<file path="src/rtl/instr_loader.sv">
// Instruction loader: encodes RV32 LOAD/STORE/R/I fields and writes them into instruction memory.
// Latency: one cycle from accept to mem_we; at most one instruction every two cycles.
// Backpressure: in_ready is low while a write is pending, while full, and while clear is asserted.
// Optional feature: define ILLEGAL_CHECK_EN to flag and drop illegal ALU encodings via sticky err.
module instr_loader #(
    parameter int DEPTH  = 64,
    parameter int ADDR_W = 6
) (
    input  logic              clk,
    input  logic              reset,
    input  logic              clear,
    input  logic              in_valid,
    output logic              in_ready,
    input  logic [1:0]        op_class,
    input  logic [3:0]        alu_fn,
    input  logic [4:0]        rd,
    input  logic [4:0]        rs1,
    input  logic [4:0]        rs2,
    input  logic [11:0]       imm,
    output logic              mem_we,
    output logic [ADDR_W-1:0] mem_addr,
    output logic [31:0]       mem_wdata,
    output logic [ADDR_W:0]   count,
    output logic              full,
    output logic              err
);

    typedef enum logic [1:0] {
        IDLE  = 2'd0,
        WRITE = 2'd1,
        FULL  = 2'd2
    } state_t;

    localparam logic [1:0] OP_LOAD  = 2'b00;
    localparam logic [1:0] OP_STORE = 2'b01;
    localparam logic [1:0] OP_RALU  = 2'b10;
    localparam logic [1:0] OP_IALU  = 2'b11;

    localparam logic [ADDR_W:0] DEPTH_C = (ADDR_W+1)'(DEPTH);

    state_t              state, state_nxt;
    logic [ADDR_W-1:0]   addr_q, addr_nxt;
    logic [ADDR_W:0]     count_q, count_nxt, count_inc;
    logic [31:0]         wdata_q, wdata_nxt;
    logic [31:0]         enc_word;
    logic [6:0]          funct7;
    logic                accept;
    logic                illegal;

    assign in_ready  = (state == IDLE) && !clear;
    assign accept    = in_valid && in_ready;
    assign mem_we    = (state == WRITE);
    assign mem_addr  = addr_q;
    assign mem_wdata = wdata_q;
    assign count     = count_q;
    assign full      = (count_q == DEPTH_C);
    assign count_inc = count_q + 1'b1;
    assign funct7    = {1'b0, alu_fn[3], 5'b00000};

    // Encode the presented fields into a 32-bit instruction word.
    always_comb begin
        enc_word = '0;
        case (op_class)
            OP_LOAD:  enc_word = {imm, rs1, 3'b010, rd, 7'b0000011};
            OP_STORE: enc_word = {imm[11:5], rs2, rs1, 3'b010, imm[4:0], 7'b0100011};
            OP_RALU:  enc_word = {funct7, rs2, rs1, alu_fn[2:0], rd, 7'b0110011};
            OP_IALU: begin
                // Shift-immediates carry funct7 in the upper immediate bits.
                if (alu_fn[2:0] == 3'b001 || alu_fn[2:0] == 3'b101)
                    enc_word = {funct7, imm[4:0], rs1, alu_fn[2:0], rd, 7'b0010011};
                else
                    enc_word = {imm, rs1, alu_fn[2:0], rd, 7'b0010011};
            end
            default:  enc_word = '0;
        endcase
    end

`ifdef ILLEGAL_CHECK_EN
    logic err_q;

    // Only SUB/SRA (R) and SRAI (I) may use the alternate funct7 bit.
    always_comb begin
        illegal = 1'b0;
        if (op_class == OP_RALU && alu_fn[3] &&
            alu_fn[2:0] != 3'b000 && alu_fn[2:0] != 3'b101)
            illegal = 1'b1;
        if (op_class == OP_IALU && alu_fn[3] && alu_fn[2:0] != 3'b101)
            illegal = 1'b1;
    end

    // Sticky error flag, cleared only by reset.
    always_ff @(posedge clk) begin
        if (reset)
            err_q <= 1'b0;
        else if (accept && illegal)
            err_q <= 1'b1;
    end

    assign err = err_q;
`else
    assign illegal = 1'b0;
    assign err     = 1'b0;
`endif

    // Next-state, address, count and write-data selection.
    always_comb begin
        state_nxt = state;
        addr_nxt  = addr_q;
        count_nxt = count_q;
        wdata_nxt = wdata_q;
        case (state)
            IDLE: begin
                if (clear) begin
                    addr_nxt  = '0;
                    count_nxt = '0;
                end else if (accept && !illegal) begin
                    wdata_nxt = enc_word;
                    state_nxt = WRITE;
                end
            end
            WRITE: begin
                state_nxt = IDLE;
                if (clear) begin
                    addr_nxt  = '0;
                    count_nxt = '0;
                end else begin
                    count_nxt = count_inc;
                    // Address stays on the last word once full so it never exceeds DEPTH-1.
                    if (count_inc == DEPTH_C)
                        state_nxt = FULL;
                    else
                        addr_nxt = addr_q + 1'b1;
                end
            end
            FULL: begin
                if (clear) begin
                    addr_nxt  = '0;
                    count_nxt = '0;
                    state_nxt = IDLE;
                end
            end
            default: state_nxt = IDLE;
        endcase
    end

    // State and datapath registers with synchronous reset.
    always_ff @(posedge clk) begin
        if (reset) begin
            state   <= IDLE;
            addr_q  <= '0;
            count_q <= '0;
            wdata_q <= '0;
        end else begin
            state   <= state_nxt;
            addr_q  <= addr_nxt;
            count_q <= count_nxt;
            wdata_q <= wdata_nxt;
        end
    end

endmodule

</file>
<file path="config.mk">
export PLATFORM = asap7
export DESIGN_NAME = instr_loader
export DESIGN_NICKNAME = d
export VERILOG_FILES = /design/src/rtl/instr_loader.sv
export SDC_FILE = /design/constraint.sdc
export NUM_CORES = 1
export LEC_CHECK = 0
export BUFFER_PORTS_ARGS = -buffer_cell BUFx3_ASAP7_75t_R
export CORE_UTILIZATION = 52
export CORNER = BC
export DETAILED_ROUTE_END_ITERATION = 8
export PLACE_DENSITY = 0.87
export SLEW_MARGIN = 5
export SYNTH_ARGS = -nofsm -noshare
export SYNTH_HDL_FRONTEND = slang
export SYNTH_SLANG_ARGS = --single-unit
export TNS_END_PERCENT = 10
</file>
<file path="constraint.sdc">
# times in ps, capacitances in fF
create_clock -name clk -period 230 [get_ports clk]
set_input_delay 46 -clock clk [delete_from_list [all_inputs] [get_ports clk]]
set_output_delay 46 -clock clk [all_outputs]
set_load 5 [all_outputs]
</file>
==> results of run 1 <==
[cell type report]
type                            count  area (um2)
Clock inverter                      2       0.175
Tie cell                            4       0.175
Timing Repair Buffer               88        7.70
Sequential cell                    43        12.5
Tap cell                           58        1.69
Clock buffer                        6       0.598
Fill cell                         356        20.8
Multi-Input combinational cell    146        15.5
Inverter                           58        2.58
[layout by cell type (no fill, tap or decap), drive strengths merged, types with 11 or more instances in the layout]
cell / instances
BUF: 94
OR2: 14
OA211: 25
NAND2: 16
AND3: 11
DFFHQN: 43
INV: 60
[power breakdown]
group | switching, mW | internal [mW]
Combinational | 0.0711 | 0.0625
Sequential | 0.00589 | 0.295
Clock | 0.0998 | 0.0657
Total | 0.177 | 0.424
[kinds of logic after synthesis]
logic type / share of synthesized area
buffers and inverters: 0.141
and+or+nand+nor: 0.221
AOI/OAI and AO/OA: 0.247
DFF: 0.384
xor gates and xnor gates: 0.00491
other: 0.00134
[state kept, by name, indices dropped and copies added (netlist names)]
name       count
mem_addr       6
mem_wdata     28
state          2
count          7
[worst max-delay path by stage]
stage / end / slack, ps / depth (start not counted)
after floorplan: mem_addr[3] / 50 / 5
after global placement: mem_wdata[12] / 30 / 6
after detailed placement: mem_wdata[14] / 27 / 6
after CTS: full / 23 / 3
after global routing: full / 17 / 3
final: full / 24 / 3
[metal layers]
layer	vias up	share of wire	GRT usage
M1	1048	-	-
M2	1284	0.37	0.169
M3	141	0.47	0.162
M4	48	0.10	0.0418
M5	0	0.058	0.0358
M6	0	0	0
M7	-	0	0
[critical path, stage by stage (launching register included)]
cell,delay [ps]
DFFHQNx1,54
AND4x1,26
AND4x1,23
BUFx3,17
==> key figures, run 1 <==
Place
  – Dpl cell area: approximately 40 um2
  – PortBufs: ~80
  – GP Congestion: ~0.53
  – Post-place setup slack: between 20 and 30 ps
  – Dpl cells: about 400
  – Hpwl dp: between 500 and 600 um

Logic synthesis
  – Main synth FF type: DFFHQNx1
  – Cell area after synthesis: 32.7 um2
  – Top-count cell post-synth: INVx1
  – Commonest cells in the netlist: INVx1, DFFHQNx1, OA211x2, BUFx2, NAND2x1
  – Synth async-reset ratio: 0
  – Top post-synthesis cells by area: DFFHQNx1, OA211x2, INVx1, BUFx2, NAND2x1
  – Seq/Total Area, Yosys: 0.384
  – Netlist cell types: 30
  – Mapped Cells: roughly 270
  – Area fraction of the dominant cell type after synthesis: 0.384
  – Register bit count reported by yosys: 43
  – Largest area contributor in the netlist: DFFHQNx1
  – Mean Syn Cell Area: about 0.12 um2
  – Ys Warns: 1

Hold path
  – WHS Path Cells: 2
  – Worst Hold Endpoint: mem_wdata[29]
  – Hold Crit Start: imm[9]
  – HP Class: in2reg

STA
  – Worst rel slew slack: 0.796
  – Worst slew pin tran: ~65 ps
  – Final Cycle Share: 0.897
  – Tmin final: between 200 and 250 ps
  – Max Slew Vio Count: 0
  – RSZ-0062 raised after global routing: no
  – Clock Skew: about 3.5 ps
  – Worst setup margin: between 20 and 25 ps
  – Max Freq: around 4800 MHz
  – Final hold vios: 0
  – Hold_ws: roughly 13 ps
  – Final setup vio count: 0
  – Setup tns final: 0 ps

Layout
  – Area delta synth->final: 25.3%
  – Nets: about 380
  – Share of cells above drive strength 1: 0.455
  – Number of inserted diodes: 0
  – Final core utilization: 0.663
  – Fin area: 40.9 um2
  – Fin cells: between 400 and 500

Floorplan
  – Die area: between 90 and 100 um2
  – Core area: between 60 and 70 um2
  – Boundary Pins: 86
  – Chip Height: a little under 10 um
  – Row count: 29
  – Die Wd: between 9 and 10 um
  – Initial Utilization: 0.529

GRT
  – Remaining global-route overflow: 0
  – Number of global-route vias before repair: roughly 2500
  – Largest net degree at the start of global routing: 27
  – Total track usage: 0.0833
  – Global-route wire length before repair: between 1000 and 1500 um

Power and ir drop
  – Worst vdd ir: 0.00333 V
  – Tot Pwr: approximately 0.6 mW
  – P_leak: ~26 nW
  – Pwr Density: between 10000 and 15000 nW/um2

Clocking
  – Cts hold-fix bufs: 0
  – # clock sinks: between 40 and 50
  – CTS tree: built
  – TritonCTS buffer count: 5
  – PostCTS Resize Cnt: 0
  – Post-CTS Setup Bufs: 0
  – Maximum root-to-sink buffer count: 2
  – Worst-path clk slew: just over 30 ps
  – H-tree levels: 2
  – Root buf cell: BUFx2
  – Worst-Skew Late Latency: approximately 41 ps

Detailed routing
  – Residual DRC: 0
  – DRT antenna net count: 0
  – Via count: 2521
  – Detailed router's first-iteration violation count: 93
  – Wire per inst: between 1.5 and 2 um
  – Total wire length: 652 um
  – M2 Wirelength: roughly 240 um
  – M3 routed WL: just over 300 um
  – DR WL M4: between 60 and 70 um
  – Via/cell ratio: 6.22
  – DRT Pass-1 Iters: 3

Worst setup path
  – Worst R2R Start: state[1]
  – CP Launch Point: count[3]
  – Max Fanout on Critical Path: 5
  – Worst EP arrival: 160 ps
  – CP startpoint kind: flip-flop
  – R2r endpoint: mem_wdata[16]
  – CP Capture Type: output port
  – Critical path class: reg2out
  – Reg2Reg Setup Slack: ~38 ps
  – FF-to-FF path depth: 5
  – Crit path required time: 184 ps

Job
  – Max cap viols: 0

Run status
  – Status: finished, final reports clean
No activity file was read; power rests on OpenSTA's default activity.
==> inputs of run 2 (changes only) <==
==> constraint.sdc (replaced) <==
# times in ps, capacitances in fF
create_clock -name clk -period 190 [get_ports clk]
set_input_delay 38 -clock clk [delete_from_list [all_inputs] [get_ports clk]]
set_output_delay 38 -clock clk [all_outputs]
set_load 5 [all_outputs]
==> run 2 against run 1 <==
Effect of this change: the run now ends with negative setup slack unresolved; core utilization rose by 1.4 points; clock power rose by 21%; die area did not move; combinational power rose by 23%; wire length rose by 2.8%; clock skew fell by 0.12 ps; critical path depth rose by 1; design area rose by 2.1%; final cell count rose by 2.0%; count of clock-buffer cells in the layout did not move; critical path type unchanged; largest cell class unchanged.
==> key figures, run 2 (synthesis gave the netlist of run 1 again) <==
Worst setup path
  – Worst R2R Start: count[3]
  – Worst EP arrival: 158 ps
  – FF-to-FF path depth: 5
  – CP Capture Type: output port
  – R2r endpoint: mem_addr[2]
  – CP startpoint kind: flip-flop
  – Reg2Reg Setup Slack: ~4.4 ps
  – Crit path required time: between 150 and 200 ps
  – Worst path max stage delay: approximately 44 ps
  – Max Fanout on Critical Path: 2
  – Crit-path slowest cell: DFFHQNx1
  – Critical path class: reg2out
  – CP cell instances: BUFx3 -> AND4x1 -> AND4x1 -> BUFx3

STA
  – Worst rel slew slack: 0.803
  – Final Cycle Share: 1.03
  – Worst slew pin tran: 63.0 ps
  – Final hold vios: 0
  – Max Freq: approximately 5000 MHz
  – Tmin final: just under 200 ps
  – Clock Skew: 3.37 ps
  – Worst setup margin: -5.73 ps
  – Max Slew Vio Count: 0
  – Final setup vio count: 1
  – Setup tns final: -5.73 ps
  – RSZ-0062 raised after global routing: yes

Clocking
  – TritonCTS buffer count: 5
  – # clock sinks: 43
  – Root buf cell: BUFx2
  – H-tree levels: 2
  – Worst-Skew Late Latency: 41 ps
  – Maximum root-to-sink buffer count: 2
  – Worst-path clk slew: about 31 ps
  – Cts hold-fix bufs: 0
  – CTS tree: built

Run status
  – Status: finished, violations left
  – Failing checks: negative setup slack

Detailed routing
  – Total wire length: ~670 um
  – DRT Pass-1 Iters: 4
  – Wire per inst: between 1.5 and 2 um
  – Via count: approximately 2600
  – M3 routed WL: between 300 and 400 um
  – DRT antenna net count: 0
  – DR WL M4: between 70 and 80 um
  – Via/cell ratio: just over 6
  – Detailed router's first-iteration violation count: 75
  – Residual DRC: 0
  – M2 Wirelength: 234 um

GRT
  – Remaining global-route overflow: 0
  – Largest net degree at the start of global routing: 32
  – Total track usage: 0.0857
  – Number of global-route vias before repair: roughly 2500
  – Global-route wire length before repair: approximately 1100 um

Floorplan
  – Chip Height: between 9 and 10 um
  – Die area: approximately 100 um2
  – Die Wd: around 10 um
  – Initial Utilization: 0.529
  – Boundary Pins: 86
  – Core area: 61.7 um2
  – Row count: 29

Layout
  – Area delta synth->final: 28.0%
  – Number of inserted diodes: 0
  – Max reg flops: 28
  – Fin area: around 42 um2
  – Commonest non-fill, non-tap cell in the layout: BUFx3
  – Most frequent cells in the layout: BUFx3, INVx1, DFFHQNx1
  – Layout fillers: between 300 and 400
  – Final core utilization: 0.677
  – Share of cells above drive strength 1: 0.470
  – Nets: a little under 400

Place
  – PortBufs: just over 80
  – Hpwl dp: roughly 540 um
  – Dpl cell area: 40.8 um2
  – Post-place setup slack: about 15 ps
  – GP Congestion: roughly 0.52

Hold path
  – WHS Path Cells: 2
  – HP Class: in2reg
  – Worst Hold Endpoint: mem_wdata[27]
  – Hold Crit Start: imm[7]

Job
  – Max cap viols: 0

Power and ir drop
  – Worst vdd ir: about 0.0045 V
  – P_leak: 27.5 nW
  – Pwr Density: 17500 nW/um2
[run 2: layer usage]
| metal | part of all wire | global-route usage | vias to the layer above |
|---|---|---|---|
| M6 | 0 | 0 | 0 |
| M4 | 0.11 | 0.0443 | 51 |
| M5 | 0.049 | 0.0315 | 0 |
| M3 | 0.49 | 0.175 | 164 |
| M2 | 0.35 | 0.168 | 1291 |
| M1 | - | - | 1064 |
| M7 | 0 | 0 | - |
[run 2: repair_timing]
| action | in CTS | in global routing |
|---|---|---|
| setup buffers | 2 | 0 |
| pin swaps | 2 | 3 |
| endpoints found under the setup margin | 2 | 8 |
| gates resized for setup | 0 | 1 |
[run 2: critical path: cells and delay by family, from the launching register on]
| family | cells | cell delay [ps] |
|---|---|---|
| simple gates | 2 | 40 |
| flops | 1 | 44 |
| buf+inv | 2 | 33 |
[run 2: how the worst max path moves through the flow]
stage	start	end	slack [ps]
after floorplan	count[1]	mem_addr[3]	10
after global placement	clear	mem_wdata[14]	18
after detailed placement	clear	mem_wdata[14]	15
after CTS	count[3]	full	-6
after global routing	count[3]	full	-13
final	count[3]	full	-6
[run 2: final cells by class]
type	instances	area, um2	area share
repair buffers	96	8.51	0.204
clock buffers	6	0.598	0.0143
tie cells	4	0.175	0.00419
inverters	58	2.58	0.0617
multi-input cells	146	15.5	0.371
flip-flops and latches	43	12.5	0.300
well taps	58	1.69	0.0405
clock inverters	2	0.175	0.00419
[run 2: report_power, final]
group          total [mW]  internal (mW)  switching (mW)  leakage [nW]
registers           0.365          0.358         0.00692          7.03
clock network       0.201         0.0797           0.121         0.576
logic               0.165         0.0780          0.0873          19.9
[run 2: metrics by stage]
stage               total power [mW]  cells  hold slack, ps
global route                   0.751    413            2.01
floorplan                      0.491    276            39.0
global placement               0.541    403            40.4
detailed placement             0.543    403            40.1
CTS                            0.734    413            4.47
finish                         0.731    413            5.16
==> inputs of run 3 (changes only) <==
--- a/config.mk
+++ b/config.mk
@@ -6,10 +6,10 @@
 export NUM_CORES = 1
 export LEC_CHECK = 0
 export BUFFER_PORTS_ARGS = -buffer_cell BUFx3_ASAP7_75t_R
-export CORE_UTILIZATION = 52
+export CORE_UTILIZATION = 47
 export CORNER = BC
 export DETAILED_ROUTE_END_ITERATION = 8
-export PLACE_DENSITY = 0.87
+export PLACE_DENSITY = 0.83
 export SLEW_MARGIN = 5
 export SYNTH_ARGS = -nofsm -noshare
 export SYNTH_HDL_FRONTEND = slang
==> constraint.sdc (replaced) <==
# times in ps, capacitances in fF
create_clock -name clk -period 160 [get_ports clk]
set_input_delay 32 -clock clk [delete_from_list [all_inputs] [get_ports clk]]
set_output_delay 32 -clock clk [all_outputs]
set_load 5 [all_outputs]
==> run 3 against run 2 <==
Effect of this change: the flow still finishes with violations (negative setup slack); global-route usage down 0.55 points; design area up 4.9%; clock skew down 0.26 ps; count of clock-buffer cells in the layout unchanged.
==> key figures, run 3 (synthesis gave the netlist of run 1 again) <==
Run status
  – Status: finished, violations left
  – Failing checks: negative setup slack

STA
  – Max Slew Vio Count: 0
  – Hold_ws: around 12 ps
  – Worst setup margin: -27.8 ps
  – Max Freq: 5330 MHz
  – Clock Skew: roughly 3.1 ps
  – Worst rel slew slack: 0.824
  – Tmin final: between 150 and 200 ps
  – RSZ-0062 raised after global routing: yes
  – Final hold vios: 0
  – Final Cycle Share: 1.17
  – Worst slew pin tran: 56.2 ps
  – Setup tns final: -105 ps
  – Final setup vio count: 12

GRT
  – Total track usage: 0.0802
  – Largest net degree at the start of global routing: 23
  – Remaining global-route overflow: 0
  – Number of global-route vias before repair: 2549
  – Global-route wire length before repair: roughly 1100 um

Detailed routing
  – Via/cell ratio: approximately 6.2
  – DRT antenna net count: 0
  – Via count: 2672
  – Detailed router's first-iteration violation count: 64
  – Total wire length: around 700 um
  – Residual DRC: 0
  – DRT Pass-1 Iters: 4
  – Wire per inst: ~1.6 um

Floorplan
  – Chip Height: between 10 and 15 um
  – Row count: 30
  – Core area: between 60 and 70 um2
  – Boundary Pins: 86
  – Initial Utilization: 0.488
  – Die area: ~110 um2
  – Die Wd: slightly above 10 um

Place
  – Hpwl dp: roughly 550 um
  – GP Congestion: 0.525
  – Dpl cell area: about 42 um2
  – PortBufs: just over 80

Worst setup path
  – Top Family by Delay on Critical Path: flip-flops
  – Worst EP arrival: 156 ps
  – Worst path depth: 4
  – Buf/Inv on CP: 2
  – Crit path required time: between 100 and 150 ps
  – CP cell instances: BUFx3 -> AND4x1 -> AND4x1 -> BUFx3
  – CP Capture Type: output port
  – Worst R2R Start: count[3]
  – R2r endpoint: mem_addr[1]
  – Worst path max stage delay: roughly 43 ps
  – Crit-path slowest cell: DFFHQNx1
  – FF-to-FF path depth: 4
  – Reg2Reg Setup Slack: -5 ps
  – CP startpoint kind: flip-flop
  – Max Fanout on Critical Path: 2
  – Critical path class: reg2out

Layout
  – Max reg flops: 28
  – Nets: 408
  – Fin area: between 40 and 50 um2
  – Area delta synth->final: 34.2%
  – Most frequent cells in the layout: BUFx3, INVx1, DFFHQNx1
  – Commonest non-fill, non-tap cell in the layout: BUFx3
  – Number of inserted diodes: 0
  – Share of cells above drive strength 1: 0.516

Clocking
  – H-tree levels: 2
  – Maximum root-to-sink buffer count: 2
  – CTS tree: built
  – # clock sinks: between 40 and 50
  – Worst-path clk slew: 31 ps
  – TritonCTS buffer count: 5
  – Worst-Skew Late Latency: approximately 40 ps
  – Root buf cell: BUFx2

Hold path
  – HP Class: in2reg
  – Hold Crit Start: alu_fn[2]
  – Worst Hold Endpoint: mem_wdata[14]
  – WHS Path Cells: 3

Power and ir drop
  – Worst vdd ir: roughly 0.005 V
  – Tot Pwr: 0.837 mW
  – Pwr Density: ~19000 nW/um2
  – P_leak: between 20 and 30 nW

Job
  – Max cap viols: 0
==> run 3: cell count changes in the layout (fill, tap and decap cells not counted), moves of 2 or more <==
cell    delta
INVx1      -6
BUFx2      +7
INVx3      +2
BUFx6f    +11
INVx2      +5
==> run 3: layout make-up <==
class                      instances  area [um2]
clock buffer                       6       0.437
clock inverter                     2       0.146
fill                             369        23.1
inverter                          58        2.68
multi-input combinational        146        15.6
sequential                        43        12.5
tap                               60        1.75
tie                                4       0.175
timing repair buffer             113        10.6
==> run 3: worst max path at each step <==
| stage | end | startpoint | slack [ps] |
|---|---|---|---|
| final | full | count[3] | -28 |
| after global routing | full | count[3] | -33 |
| after CTS | full | count[3] | -29 |
| after detailed placement | mem_addr[3] | count[2] | -4 |
| after global placement | mem_addr[3] | count[3] | -1 |
| after floorplan | mem_addr[3] | count[0] | -18 |
==> run 3: what timing repair did <==
action / in CTS / in global routing
setup buffers: 1 / 0
pin swaps: 6 / 3
setup endpoints to repair: 18 / 20
hold buffers: 1 / 5
gates resized for setup: 16 / 11
hold endpoints to repair: 1 / 5
==> run 3: power by group <==
part           switching [mW]  internal (mW)
combinational           0.107          0.103
clock                   0.138         0.0577
sequential            0.00817          0.425
total                   0.252          0.585
==> run 3: worst reg2reg max path, delay by kind of cell (launching register included) <==
kind             cells  stage delay (ps)
AO/OA/AOI/OAI        2               39
AND/OR/NAND/NOR      2               73
flip-flops           1               41
==> run 3: per-layer routing <==
| layer | global-route usage | routed length, um | share of wire |
|---|---|---|---|
| M6 | 0 | 0 | 0 |
| M3 | 0.155 | 329 | 0.47 |
| M2 | 0.164 | 250 | 0.36 |
| M5 | 0.0288 | 33 | 0.048 |
| M7 | 0 | 0 | 0 |
| M4 | 0.0445 | 79 | 0.11 |
==> run 3: stage by stage <==
step,std cells,worst slack (ps),util
finish,432,-27.8,0.655
CTS,427,-28.8,0.644
global route,432,-33.1,0.655
global placement,417,-1.47,0.628
detailed placement,417,-3.64,0.628
floorplan,276,-18.1,-
